### config.mk
export PLATFORM = ihp-sg13g2
export DESIGN_NAME = uart_rx_os_flat
export DESIGN_NICKNAME = d
export VERILOG_FILES = /design/src/rtl/uart_pkg.sv /design/src/rtl/uart_rx_os_if.sv /design/src/rtl/uart_rx_fifo.sv /design/src/rtl/uart_rx_os.sv /design/src/flat_wrapper.sv
export SDC_FILE = /design/constraint.sdc
export NUM_CORES = 1
export LEC_CHECK = 0
export ABC_AREA = 1
export BUFFER_PORTS_ARGS = -buffer_cell sg13g2_buf_2
export CORE_MARGIN = 22
export CORE_UTILIZATION = 30
export DETAILED_ROUTE_END_ITERATION = 16
export GPL_TIMING_DRIVEN = 0
export SYNTH_ARGS = -nofsm -noshare
export SYNTH_HDL_FRONTEND = slang
export SYNTH_SLANG_ARGS = --single-unit
### constraint.sdc
create_clock -name clk -period 1.85 [get_ports clk]
set_input_delay 0.0925 -clock clk [delete_from_list [all_inputs] [get_ports clk]]
set_output_delay 0.0925 -clock clk [all_outputs]
set_load 0.01 [all_outputs]
### src/rtl/uart_pkg.sv
// Shared types and helpers for the oversampling UART receiver.
package uart_pkg;
   localparam int OVERSAMPLE = 16;

   typedef enum logic [1:0] {NONE = 2'd0, ODD = 2'd1, EVEN = 2'd2} parity_e;

   typedef enum logic [2:0] {IDLE, START, DATA, PARITY, STOP, WAIT_HIGH} state_e;

   // Tick divisor rounded to nearest: clk_hz / (baud * OVERSAMPLE).
   function automatic int uart_div(input int clk_hz, input int baud);
      return (clk_hz + baud * (OVERSAMPLE / 2)) / (baud * OVERSAMPLE);
   endfunction
endpackage

### src/rtl/uart_rx_os_if.sv
// Receiver output stream: head-of-FIFO entry with valid/ready handshake.
interface uart_rx_os_if #(parameter int DATA_BITS = 8);
   logic [DATA_BITS-1:0] out_data;
   logic                 out_parity_err;
   logic                 out_frame_err;
   logic                 out_valid;
   logic                 out_ready;

   modport master (output out_data, out_parity_err, out_frame_err, out_valid,
                   input  out_ready);
   modport slave  (input  out_data, out_parity_err, out_frame_err, out_valid,
                   output out_ready);
endinterface

### src/rtl/uart_rx_fifo.sv
// First-word-fall-through FIFO; a push while full succeeds only with a same-cycle pop.
module uart_rx_fifo #(
   parameter int WIDTH = 10,
   parameter int DEPTH = 8
) (
   input  logic             clk,
   input  logic             rst_n,
   input  logic             push,
   input  logic             pop,
   input  logic [WIDTH-1:0] din,
   output logic             full,
   output logic             empty,
   output logic [WIDTH-1:0] head
);
   localparam int AW = $clog2(DEPTH);

   if (DEPTH < 2 || (1 << AW) != DEPTH) begin : g_depth_err
      $error("uart_rx_fifo: DEPTH must be a power of two >= 2");
   end

   logic [WIDTH-1:0] mem [DEPTH];
   logic [AW:0]      wr_ptr, rd_ptr;
   logic             wr_en, rd_en;

   assign empty = (wr_ptr == rd_ptr);
   assign full  = (wr_ptr[AW] != rd_ptr[AW]) && (wr_ptr[AW-1:0] == rd_ptr[AW-1:0]);
   assign rd_en = pop & ~empty;
   assign wr_en = push & (~full | rd_en);
   assign head  = mem[rd_ptr[AW-1:0]];

   always_ff @(posedge clk or negedge rst_n) begin
      if (!rst_n) begin
         wr_ptr <= '0;
         rd_ptr <= '0;
      end else begin
         if (wr_en) wr_ptr <= wr_ptr + 1'b1;
         if (rd_en) rd_ptr <= rd_ptr + 1'b1;
      end
   end

   always_ff @(posedge clk) begin
      if (wr_en) mem[wr_ptr[AW-1:0]] <= din;
   end
endmodule

### src/rtl/uart_rx_os.sv
// 16x oversampling UART receiver: synchroniser, tick generator, frame FSM, output FIFO.
//   state     | meaning
//   IDLE      | line idle, waiting for a falling edge
//   START     | verifying start bit at its mid-point
//   DATA      | sampling DATA_BITS bits, LSB first
//   PARITY    | sampling the parity bit
//   STOP      | sampling STOP_BITS stop bits
//   WAIT_HIGH | frame error seen, waiting for the line to return high
module uart_rx_os #(
   parameter int CLK_HZ     = 100_000_000,
   parameter int BAUD0      = 9600,
   parameter int BAUD1      = 19200,
   parameter int BAUD2      = 57600,
   parameter int BAUD3      = 115200,
   parameter int DATA_BITS  = 8,
   parameter int PARITY     = 0,
   parameter int STOP_BITS  = 1,
   parameter int FIFO_DEPTH = 8
) (
   input  logic         clk,
   input  logic         rst_n,
   input  logic         rx_input,
   input  logic [1:0]   brate_selection,
   uart_rx_os_if.master rx_out,
   output logic         overrun,
   input  logic         clr_overrun,
   output logic         busy
);
   import uart_pkg::*;

   localparam int DIV_W = 16;
   localparam int DIV0  = uart_div(CLK_HZ, BAUD0);
   localparam int DIV1  = uart_div(CLK_HZ, BAUD1);
   localparam int DIV2  = uart_div(CLK_HZ, BAUD2);
   localparam int DIV3  = uart_div(CLK_HZ, BAUD3);
   localparam int FW    = DATA_BITS + 2;
   localparam parity_e PAR = parity_e'(PARITY);

   if (DIV0 < 1 || DIV1 < 1 || DIV2 < 1 || DIV3 < 1 ||
       DIV0 >= (1 << DIV_W) || DIV1 >= (1 << DIV_W) ||
       DIV2 >= (1 << DIV_W) || DIV3 >= (1 << DIV_W)) begin : g_div_err
      $error("uart_rx_os: baud divisor out of range");
   end
   if (DATA_BITS < 5 || DATA_BITS > 8 || PARITY < 0 || PARITY > 2 ||
       STOP_BITS < 1 || STOP_BITS > 2) begin : g_frame_err
      $error("uart_rx_os: unsupported frame format");
   end

   logic [1:0]           sync_q;
   logic                 rxs, rxs_d, fall;
   state_e               state, state_n;
   logic [DIV_W-1:0]     div_sel, div_q, tick_cnt;
   logic [3:0]           os_cnt;
   logic [2:0]           bit_cnt;
   logic [DATA_BITS-1:0] shreg;
   logic                 parity_err, frame_err, push_q;
   logic                 tick, sample, last_bit, exp_par;
   logic                 fifo_full, fifo_empty, pop;
   logic [FW-1:0]        head;

   assign rxs      = sync_q[1];
   assign fall     = rxs_d & ~rxs;
   assign tick     = (state != IDLE) && (tick_cnt == '0);
   assign sample   = tick && (os_cnt == '0);
   assign last_bit = (bit_cnt == '0);
   assign exp_par  = (PAR == EVEN) ? ^shreg : ~^shreg;
   assign busy     = (state != IDLE);

   always_comb begin
      div_sel = DIV_W'(DIV3);
      case (brate_selection)
         2'd0:    div_sel = DIV_W'(DIV0);
         2'd1:    div_sel = DIV_W'(DIV1);
         2'd2:    div_sel = DIV_W'(DIV2);
         default: div_sel = DIV_W'(DIV3);
      endcase
   end

   always_ff @(posedge clk or negedge rst_n) begin
      if (!rst_n) begin
         sync_q <= 2'b11;
         rxs_d  <= 1'b1;
      end else begin
         sync_q <= {sync_q[0], rx_input};
         rxs_d  <= rxs;
      end
   end

   always_ff @(posedge clk or negedge rst_n) begin
      if (!rst_n) state <= IDLE;
      else        state <= state_n;
   end

   always_comb begin
      state_n = state;
      case (state)
         IDLE:      if (fall) state_n = START;
         START:     if (sample) state_n = rxs ? IDLE : DATA;
         DATA:      if (sample && last_bit) state_n = (PAR != NONE) ? uart_pkg::PARITY : STOP;
         uart_pkg::PARITY: if (sample) state_n = STOP;
         STOP:      if (sample && last_bit) state_n = (frame_err | ~rxs) ? WAIT_HIGH : IDLE;
         WAIT_HIGH: if (rxs) state_n = IDLE;
         default:   state_n = IDLE;
      endcase
   end

   // The divisor is captured on the start edge so baud changes only apply to the next frame.
   always_ff @(posedge clk or negedge rst_n) begin
      if (!rst_n) begin
         div_q      <= '0;
         tick_cnt   <= '0;
         os_cnt     <= '0;
         bit_cnt    <= '0;
         shreg      <= '0;
         parity_err <= 1'b0;
         frame_err  <= 1'b0;
         push_q     <= 1'b0;
      end else begin
         push_q <= 1'b0;
         if (state == IDLE) begin
            if (fall) begin
               div_q    <= div_sel;
               tick_cnt <= div_sel - 1'b1;
               os_cnt   <= 4'(OVERSAMPLE / 2 - 1);
            end
         end else begin
            tick_cnt <= tick ? div_q - 1'b1 : tick_cnt - 1'b1;
            if (tick) os_cnt <= (os_cnt == '0) ? 4'(OVERSAMPLE - 1) : os_cnt - 1'b1;
         end
         if (sample) begin
            case (state)
               START: if (!rxs) begin
                  bit_cnt    <= 3'(DATA_BITS - 1);
                  parity_err <= 1'b0;
                  frame_err  <= 1'b0;
               end
               DATA: begin
                  shreg   <= {rxs, shreg[DATA_BITS-1:1]};
                  bit_cnt <= last_bit ? 3'(STOP_BITS - 1) : bit_cnt - 1'b1;
               end
               uart_pkg::PARITY: parity_err <= (rxs != exp_par);
               STOP: begin
                  if (!rxs) frame_err <= 1'b1;
                  if (last_bit) push_q <= 1'b1;
                  else          bit_cnt <= bit_cnt - 1'b1;
               end
               default: ;
            endcase
         end
      end
   end

   assign pop = ~fifo_empty & rx_out.out_ready;

   uart_rx_fifo #(.WIDTH(FW), .DEPTH(FIFO_DEPTH)) u_fifo (
      .clk   (clk),
      .rst_n (rst_n),
      .push  (push_q),
      .pop   (pop),
      .din   ({shreg, parity_err, frame_err}),
      .full  (fifo_full),
      .empty (fifo_empty),
      .head  (head)
   );

   always_ff @(posedge clk or negedge rst_n) begin
      if (!rst_n)                              overrun <= 1'b0;
      else if (push_q && fifo_full && !pop)    overrun <= 1'b1;
      else if (clr_overrun)                    overrun <= 1'b0;
   end

   assign rx_out.out_valid      = ~fifo_empty;
   assign rx_out.out_data       = fifo_empty ? '0 : head[FW-1:2];
   assign rx_out.out_parity_err = fifo_empty ? 1'b0 : head[1];
   assign rx_out.out_frame_err  = fifo_empty ? 1'b0 : head[0];
endmodule

### src/flat_wrapper.sv
// flat-port wrapper written by rule: the top's interface ports become plain ports
module uart_rx_os_flat import uart_pkg::*;
#(
   parameter int CLK_HZ     = 100_000_000,
   parameter int BAUD0      = 9600,
   parameter int BAUD1      = 19200,
   parameter int BAUD2      = 57600,
   parameter int BAUD3      = 115200,
   parameter int DATA_BITS  = 8,
   parameter int PARITY     = 0,
   parameter int STOP_BITS  = 1,
   parameter int FIFO_DEPTH = 8
)
  (clk, rst_n, rx_input, brate_selection, overrun, clr_overrun, busy, rx_out_out_data, rx_out_out_parity_err, rx_out_out_frame_err, rx_out_out_valid, rx_out_out_ready);
  uart_rx_os_if #(.DATA_BITS(DATA_BITS)) rx_out_i ();
  input  logic clk;
  input  logic rst_n;
  input  logic rx_input;
  input  logic [1:0] brate_selection;
  output logic overrun;
  input  logic clr_overrun;
  output logic busy;
  output wire logic [$bits(rx_out_i.out_data)-1:0] rx_out_out_data;
  output wire logic [$bits(rx_out_i.out_parity_err)-1:0] rx_out_out_parity_err;
  output wire logic [$bits(rx_out_i.out_frame_err)-1:0] rx_out_out_frame_err;
  output wire logic [$bits(rx_out_i.out_valid)-1:0] rx_out_out_valid;
  input wire logic [$bits(rx_out_i.out_ready)-1:0] rx_out_out_ready;
  assign rx_out_out_data = rx_out_i.out_data;
  assign rx_out_out_parity_err = rx_out_i.out_parity_err;
  assign rx_out_out_frame_err = rx_out_i.out_frame_err;
  assign rx_out_out_valid = rx_out_i.out_valid;
  assign rx_out_i.out_ready = rx_out_out_ready;
  uart_rx_os #(.CLK_HZ(CLK_HZ), .BAUD0(BAUD0), .BAUD1(BAUD1), .BAUD2(BAUD2), .BAUD3(BAUD3), .DATA_BITS(DATA_BITS), .PARITY(PARITY), .STOP_BITS(STOP_BITS), .FIFO_DEPTH(FIFO_DEPTH)) u_core (.clk(clk), .rst_n(rst_n), .rx_input(rx_input), .brate_selection(brate_selection), .rx_out(rx_out_i), .overrun(overrun), .clr_overrun(clr_overrun), .busy(busy));
endmodule
==> impl_metrics.toml, run 1 <==
[final_layout]
post-route-util_pct = 37.9
n_fill_cell = 2526
nNetsFinal = 1006
drive_gt1_share_pct = 12.0
syn_to_final_growth_pct = 25.0
antenna_cells = 0
stdcell_count = 1006

[drt]
vias_per_cell = 5.74
vias = 5770
wl_metal4_um = 695
wl_um = 24700
wl_per_cell_um = 24.6
drc_errors = 0
wl_metal3_um = 11700
antenna_left = 0
drtPass1Iterations = 4
wl_metal2_um = 12300
dr.first_iter.drc_count = 242

[sta]
post-route-period-util_pct = 94.1
setup_viol = 0
tns_ns = 0
tightest_slew_ns = 0.285
report.final.hold_viol_count = 0
fin_skew_ns = 0.00691
period_minus_slack_ns = 1.74
fmax_ghz = 0.574
maxSlewHeadroom_pct = 88.6
drv_fanout = 1
finalMaxSlewViolations = 0
rsz0062_at_grt = "true"

[die]
rows = 53
die_area_um2 = 60500
die_h_um = 246
start_util_pct = 30.3
core-area_um2 = 40400
boundaryPins = 20
die_w_um = 246
tapCellCount = 0

[pwr]
total_power_mw = 10.5
peakVddDrop_uv = 17300
p_leak_nw = 1650
power.density_nw_per_um2 = 684

[setup_path]
worstSetupStartpointType = "flip-flop"
cp.required_ns = 2.10
worst_path_max_delay_cell = "dfrbpq_2"
crit_path_frequent_cell = "nor3_2"
cpPeakStageDelay_ns = 0.19
critPathKind = "reg -> reg"
path_cells = "nor3_2, buf_1, nor3_2, nand3_1, nand2_1, nand2_2, nand3_1, nor3_2, nand4_1, nor3_2, buf_8, nand3_1, nand2_1, nand2_1"
rrSetupSlack_ns = 0.11
reg2regPathDepth = 14
crit_family = "simple AND/OR/NAND/NOR gates"
crit_path_end_kind = "flip-flop"
path_depth = 14
cp_max_fo = 7
arrival_ns = 1.99
path_buf_inv = 2

[yosys]
synth_area_leader_cell = "dfrbpq_1"
synth_cell_types = 30
syn_area_um2 = 12200
ys_seq_area_share_pct = 54.9
yosysTopAreaCellShare_pct = 54.9
synth_ff_type = "dfrbpq_1"
avgSynthCellArea_um2 = 15.7
yosys_warnings = 1
ys_ff_latch = 137
syn_inst = 778
synth_top_cells_by_area = "dfrbpq_1 55%, nand2_1 9.0%, o21ai_1 8.9%"

[global_routing]
grt_pass1_wl_um = 38800
grtUsageTotal_pct = 5.47
use_metal4_pct = 0
busiest_layer = "Metal2"
grtUsagemetal2_pct = 12.6
grt_pass1_vias = 5971
grt_start_max_net_pins = 17
grt_overflow_total = 0
metal3_usage_pct = 9.54
antenna_found_initial = 0

[clock_network]
cts_tree = "built"
h-tree-depth = 5
clock-sinks = 137
cts_buffer_depth = 3
cts-root-buf = "buf_8"
cts_buffers = 49
path_clk_slew_ns = 0.03
clock_latency_ns = 0.37

[status]
status = "finished, violations left"
violations = "fanout limit"

[job]
max_cap_viol_count = 0

[place]
hpwl_um = 18200
gp_congestion = 0.475
dp.cells = 929
portBuffers = 18

[worst_hold_path]
hold_depth = 0
hold_class = "reg -> reg"
-- cell type report --
| class | instances | area [µm²] | area share [%] |
|---|---|---|---|
| plain buffers | 38 | 292 | 1.91 |
| clock buffers | 49 | 1500 | 9.83 |
| clock inverters | 9 | 49.0 | 0.320 |
| inverters | 76 | 425 | 2.78 |
| multi-input cells | 526 | 4890 | 32.0 |
| flip-flops and latches | 137 | 6720 | 43.9 |
| tie cells | 80 | 581 | 3.80 |
| repair buffers | 91 | 840 | 5.49 |
-- logic make-up after synthesis --
kind of cell	count (synthesis)	share of synthesized area (%)
AO/OA/AOI/OAI	191	15.2
XOR/XNOR	20	2.37
buffers and inverters	114	5.83
flip-flops	137	54.9
multiplexers	10	1.48
other	1	0.0593
AND/OR/NAND/NOR	305	20.2
-- metrics by stage --
step | worst slack [ns] | hold WS [ns] | area (µm²)
2_1_floorplan | 0.314 | 0.143 | 12800
3_3_place_gp | 0.0455 | 0.193 | 13000
3_5_place_dp | -0.266 | 0.190 | 13400
4_1_cts | 0.00122 | 0.173 | 15100
5_1_grt | -0.0269 | 0.190 | 15300
6_report | 0.109 | 0.196 | 15300
-- repair_timing --
action | CTS | global route
pin swaps | 2 | 6
endpoints found under the hold margin | 7 | 0
endpoints found under the setup margin | 32 | 47
hold buffers | 6 | 0
setup buffers | 3 | 10
gates resized for setup | 14 | 26
-- layer usage --
layer | share of wire (%) | vias to the layer above
Metal3 | 47 | 99
Metal2 | 50 | 2605
Metal5 | 0.065 | -
Metal1 | - | 3063
Metal4 | 2.8 | 3
-- where the power goes --
group,switching (mW),internal (mW)
clock network,1.11,2.57
registers,0.159,4.46
logic,1.29,0.874
-- Yosys cell counts, types with 12 or more instances --
library cell	number
a21o_1	15
a21oi_1	36
buf_1	35
dfrbpq_1	137
inv_1	72
nand2_1	151
nand3_1	15
nor2_1	58
nor2b_1	23
nor3_1	18
nor4_1	12
o21ai_1	120
xnor2_1	17
-- placed cells by master (no fill, tap or decap), types with 15 or more instances in the layout --
cell type    n
nand2_1    149
dfrbpq_1   134
o21ai_1    120
buf_1       85
inv_1       81
tiehi       80
nor2_1      54
buf_8       35
a21oi_1     32
buf_2       28
nor2b_1     22
xnor2_1     17
nor3_1      16
buf_16      16
nand3_1     15
a21o_1      15
-- flip-flops by register name, indices dropped and copies added, names as in the netlist --
signal                count
u_core.u_fifo.mem        80
u_core.div_q              8
u_core.shreg              8
u_core.u_fifo.wr_ptr      4
u_core.bit_cnt            3
u_core.state              3
u_core.os_cnt             4
u_core.push_q             1
u_core.sync_q             2
u_core.frame_err          1
u_core.tick_cnt          16
u_core.overrun            1
u_core.parity_err         1
u_core.u_fifo.rd_ptr      4
u_core.rxs_d              1
-- path summary, 6_finish.rpt --
path,from,endpoint
hold reg to reg,u_core.sync_q[0],u_core.sync_q[1]
hold / removal,u_core.sync_q[0],u_core.sync_q[1]
setup reg to reg,u_core.state[2],u_core.tick_cnt[15]
max in group asynchronous,rst_n,u_core.u_fifo.rd_ptr[2]
min in group asynchronous,rst_n,u_core.os_cnt[1]
setup / recovery,u_core.state[2],u_core.tick_cnt[15]
Note: power is estimated with default switching activity, not from simulation.
==> inputs of run 2 (changes only) <==
- CAP_MARGIN: default -> 0
- CORE_ASPECT_RATIO: default -> 0.5
==> impl_metrics.toml, run 2 (synthesis results as in run 1) <==
[status]
status = "finished, violations left"
violations = "fanout limit"

[drt]
dr.first_iter.drc_count = 380
wl_per_cell_um = 27.1
drtPass1Iterations = 4
vias_per_cell = 6.01
wl_um = 27300
antenna_left = 0
drc_errors = 0
vias = 6030

[global_routing]
grt_start_max_net_pins = 17
grt_pass1_vias = 6094
grt_pass1_wl_um = 41700
antenna_found_initial = 0
grtUsageTotal_pct = 5.95
grt_overflow_total = 0

[setup_path]
critPathKind = "reg -> reg"
path_buf_inv = 4
cpPeakStageDelay_ns = 0.22
crit_family = "simple AND/OR/NAND/NOR gates"
worstSetupStartpointType = "flip-flop"
crit_path_frequent_cell = "nor3_2"
crit_path_end_kind = "flip-flop"
reg2regPathDepth = 13
r2r_start = "u_core.state[1]"
cp_max_fo = 6
rrSetupSlack_ns = 0.04
r2r-end = "u_core.tick_cnt[13]"
worst_path_max_delay_cell = "nand4_1"
cp.required_ns = 2.01
arrival_ns = 1.96
path_cells = "nor3_2, buf_1, nor3_2, nand2_1, inv_1, a21o_1, a21oi_1, nand4_1, nor3_2, buf_8, inv_2, nor2b_2, xnor2_1"

[place]
portBuffers = 18
hpwl_um = 20000
placed_area_um2 = 13400
gp_congestion = 0.460

[sta]
tightest_slew_ns = 0.280
fin_skew_ns = 0.00803
period_minus_slack_ns = 1.81
maxSlewHeadroom_pct = 88.9
finalMaxSlewViolations = 0
drv_fanout = 1
post-route-period-util_pct = 97.7
setup_viol = 0
report.final.hold_viol_count = 0
fmax_ghz = 0.553

[die]
boundaryPins = 20
die_area_um2 = 61600
core-area_um2 = 39900
rows = 37
die_w_um = 330
tapCellCount = 0
start_util_pct = 30.7
die_h_um = 187

[final_layout]
n_fill_cell = 2424
syn_to_final_growth_pct = 30.6
post-route-util_pct = 40.1
largest_register_ffs = 80
nNetsFinal = 1004
design_area_um2 = 16000
final_common_cell = "nand2_1"
antenna_cells = 0
drive_gt1_share_pct = 12.9
layout_common_cells = "150 x nand2_1, 134 x dfrbpq_1, 120 x o21ai_1"

[clock_network]
h-tree-depth = 5
cts_tree = "built"
cts-root-buf = "buf_16"
clock_latency_ns = 0.29
cts_buffer_depth = 3
clock-sinks = 137
path_clk_slew_ns = 0.02
cts_buffers = 49

[worst_hold_path]
worst_hold_path.endpoint = "u_core.div_q[4]"
hold_depth = 3
hold_class = "in -> reg"
hp-start = "brate_selection[1]"

[pwr]
p_leak_nw = 1610
peakVddDrop_uv = 8210
total_power_mw = 12.1
power.density_nw_per_um2 = 754

[job]
max_cap_viol_count = 0
-- run 2: timing repair --
action,4_1_cts,5_1_grt
resized for setup,17,33
pin swaps,4,3
setup endpoints to repair,76,100
setup buffers,4,12
hold buffers,2,0
hold endpoints to repair,2,0
-- run 2: worst max path at each step --
stage / startpoint / to / cells after the start
4_1_cts: u_core.u_fifo.rd_ptr[0] / u_core.u_fifo.wr_ptr[3] / 11
5_1_grt: u_core.state[1] / u_core.tick_cnt[12] / 13
2_1_floorplan: u_core.state[0] / u_core.tick_cnt[13] / 11
3_3_place_gp: u_core.state[0] / u_core.tick_cnt[13] / 11
6_report: u_core.state[1] / u_core.tick_cnt[13] / 13
3_5_place_dp: u_core.state[1] / u_core.tick_cnt[13] / 14
-- run 2: layout make-up --
| class | instances | area, µm² | share of cell area [%] |
|---|---|---|---|
| repair buffers | 89 | 798 | 5.00 |
| plain buffers | 38 | 292 | 1.83 |
| inverters | 76 | 423 | 2.65 |
| tie cells | 80 | 581 | 3.63 |
| clock buffers | 49 | 2220 | 13.9 |
| flip-flops and latches | 137 | 6720 | 42.0 |
| clock inverters | 9 | 49.0 | 0.307 |
| multi-input cells | 526 | 4900 | 30.6 |
-- run 2: power by group --
part           internal (mW)  switching, mW
Sequential              4.46          0.165
Combinational          0.869           1.39
Clock                   3.84           1.32
-- run 2: through the flow --
| stage | hold WS, ns | TNS [ns] | instances | setup slack (ns) |
|---|---|---|---|---|
| 6_report | 0.0308 | 0 | 1004 | 0.0433 |
| 3_5_place_dp | 0.191 | -3.63 | 928 | -0.258 |
| 2_1_floorplan | 0.143 | 0 | 857 | 0.314 |
| 3_3_place_gp | 0.185 | 0 | 875 | 0.0184 |
| 4_1_cts | 0.0108 | 0 | 992 | 0.000145 |
| 5_1_grt | 0.0337 | -0.220 | 1004 | -0.0498 |
-- run 2: metal layers --
layer | track usage, % | part of all wire, % | vias to the layer above | wire [µm]
Metal3 | 9.76 | 45 | 160 | 12200
Metal4 | 0.323 | 4.6 | 0 | 1250
Metal1 | - | - | 3067 | -
Metal5 | 0 | 0 | - | 0
Metal2 | 14.3 | 51 | 2803 | 13800
-- run 2: worst register-to-register path: stages, from the launching register on --
cell and delay (ns):
dfrbpq_2 0.20, nor3_2 0.15, buf_1 0.12, nor3_2 0.06
nand2_1 0.08, inv_1 0.12, a21o_1 0.13, a21oi_1 0.14
nand4_1 0.22, nor3_2 0.15, buf_8 0.12, inv_2 0.04
nor2b_2 0.06, xnor2_1 0.09
==> inputs of run 3 (changes only) <==
- CORE_UTILIZATION: 30 -> 61
- PLACE_DENSITY: default -> 0.88
==> impl_metrics.toml, run 3 (synthesis results as in run 1) <==
[status]
status = "finished, violations left"
violations = "fanout limit"

[drt]
drc_errors = 0
dr.first_iter.drc_count = 649
wl_um = 28400
vias = 6677
antenna_left = 0
drtPass1Iterations = 5
wl_per_cell_um = 28.5
vias_per_cell = 6.69

[clock_network]
h-tree-depth = 5
cts_tree = "built"
clock_latency_ns = 0.37
cts_buffer_depth = 3
cts-root-buf = "buf_8"
clock-sinks = 137
cts_buffers = 49
path_clk_slew_ns = 0.03

[sta]
drv_fanout = 1
finalMaxSlewViolations = 0
maxSlewHeadroom_pct = 89.2
period_minus_slack_ns = 1.79
fin_skew_ns = 0.0145
post-route-period-util_pct = 96.8
report.final.hold_viol_count = 0
tns_ns = 0
setup_viol = 0
fmax_ghz = 0.558
tightest_slew_ns = 0.270

[final_layout]
layout_common_cells = "149 x nand2_1, 134 x dfrbpq_1, 120 x o21ai_1"
register_area_um2 = 6720
multi_input_area_um2 = 4890
n_fill_cell = 697
syn_to_final_growth_pct = 24.4
nNetsFinal = 998
drive_gt1_share_pct = 13.0
final_common_cell = "nand2_1"
largest_register_ffs = 80
antenna_cells = 0

[pwr]
switching_share_pct = 25.4
power.density_nw_per_um2 = 693
p_comb_share_pct = 20.7
clkPwrFrac_pct = 35.3
p_switching_mw = 2.68
p_leak_nw = 405
power_frac_seq_pct = 43.9
p_int_mw = 7.87
total_power_mw = 10.5
peakVddDrop_uv = 16000

[global_routing]
grt_overflow_total = 0
antenna_found_initial = 0
grt_pass1_wl_um = 41800
grt_pass1_vias = 6212
grt_start_max_net_pins = 17
grtUsageTotal_pct = 10.1

[setup_path]
cp_max_fo = 8
cpPeakStageDelay_ns = 0.21
worstSetupStartpointType = "flip-flop"
worst_path_max_delay_cell = "dfrbpq_2"
reg2regPathDepth = 13
r2r-end = "u_core.tick_cnt[13]"
arrival_ns = 2.03
crit_path_end_kind = "flip-flop"
rrSetupSlack_ns = 0.06
path_cells = "nor3_2, buf_4, buf_4, nand2_1, nand2_2, nand3_1, nor3_2, nand4_1, nor3_2, buf_8, inv_2, nor2b_2, xnor2_1"
crit_path_frequent_cell = "nor3_2"
path_buf_inv = 4
crit_family = "simple AND/OR/NAND/NOR gates"
cp.required_ns = 2.09
r2r_start = "u_core.state[0]"
path_depth = 13
critPathKind = "reg -> reg"

[die]
tapCellCount = 0
start_util_pct = 62.2
boundaryPins = 20
die_area_um2 = 35200
rows = 26
die_w_um = 244
die_h_um = 144
core-area_um2 = 19700

[place]
hpwl_um = 18400
portBuffers = 18
gp_congestion = 0.462

[job]
max_cap_viol_count = 0

[worst_hold_path]
hold_class = "in -> async"
[run 3: worst max path at each step]
stage | startpoint | end | slack [ns]
2_1_floorplan | u_core.state[0] | u_core.tick_cnt[13] | 0.31
3_3_place_gp | u_core.state[1] | u_core.tick_cnt[15] | 0.09
3_5_place_dp | u_core.state[1] | u_core.state[0] | -0.24
4_1_cts | u_core.u_fifo.rd_ptr[0] | rx_out_out_data[3] | 0.009
5_1_grt | u_core.u_fifo.rd_ptr[0] | u_core.u_fifo.mem[0][5] | -0.04
6_report | u_core.state[0] | u_core.tick_cnt[13] | 0.06
[run 3: area by class of cell]
cell class | instances | area share, %
sequential | 137 | 44.1
multi-input combinational | 526 | 32.1
clock buffer | 49 | 9.88
timing repair buffer | 83 | 5.06
tie | 80 | 3.81
inverter | 76 | 2.79
buffer | 38 | 1.92
clock inverter | 9 | 0.322
[run 3: metrics by stage]
stage	instances	cell area [µm²]	utilization, %	setup WS [ns]	hold slack, ns
final	998	15200	77.4	0.0592	0.103
after global routing	998	15200	77.4	-0.0432	0.0954
after CTS	993	15100	76.6	0.00903	0.0926
after detailed placement	928	13400	67.9	-0.242	0.189
after global placement	875	13000	65.9	0.0869	0.184
after floorplan	857	12800	-	0.314	0.143
[run 3: per-layer routing]
layer | part of all wire, % | vias up | track usage, % | routed length [µm]
Metal5 | 0.30 | - | 0 | 86
Metal4 | 11 | 16 | 0.649 | 3030
Metal3 | 41 | 510 | 15.4 | 11700
Metal2 | 48 | 3106 | 25.5 | 13600
Metal1 | - | 3045 | - | -
[run 3: repair_timing]
item                                    in CTS  in global routing
endpoints found under the setup margin      37                 96
pin swaps                                    2                  5
hold buffers                                 5                  0
resized for setup                           12                 37
endpoints found under the hold margin        7                  0
setup buffers                                2                  5
[run 3: power by group through the flow]
stage / sequential [mW] / clock (mW) / combinational (mW)
after floorplan: 4.59 / 0 / 1.33
after global placement: 4.64 / 0 / 1.77
after detailed placement: 4.65 / 0 / 1.93
after CTS: 4.62 / 3.68 / 2.01
after global routing: 4.65 / 3.84 / 2.35
final: 4.63 / 3.73 / 2.19
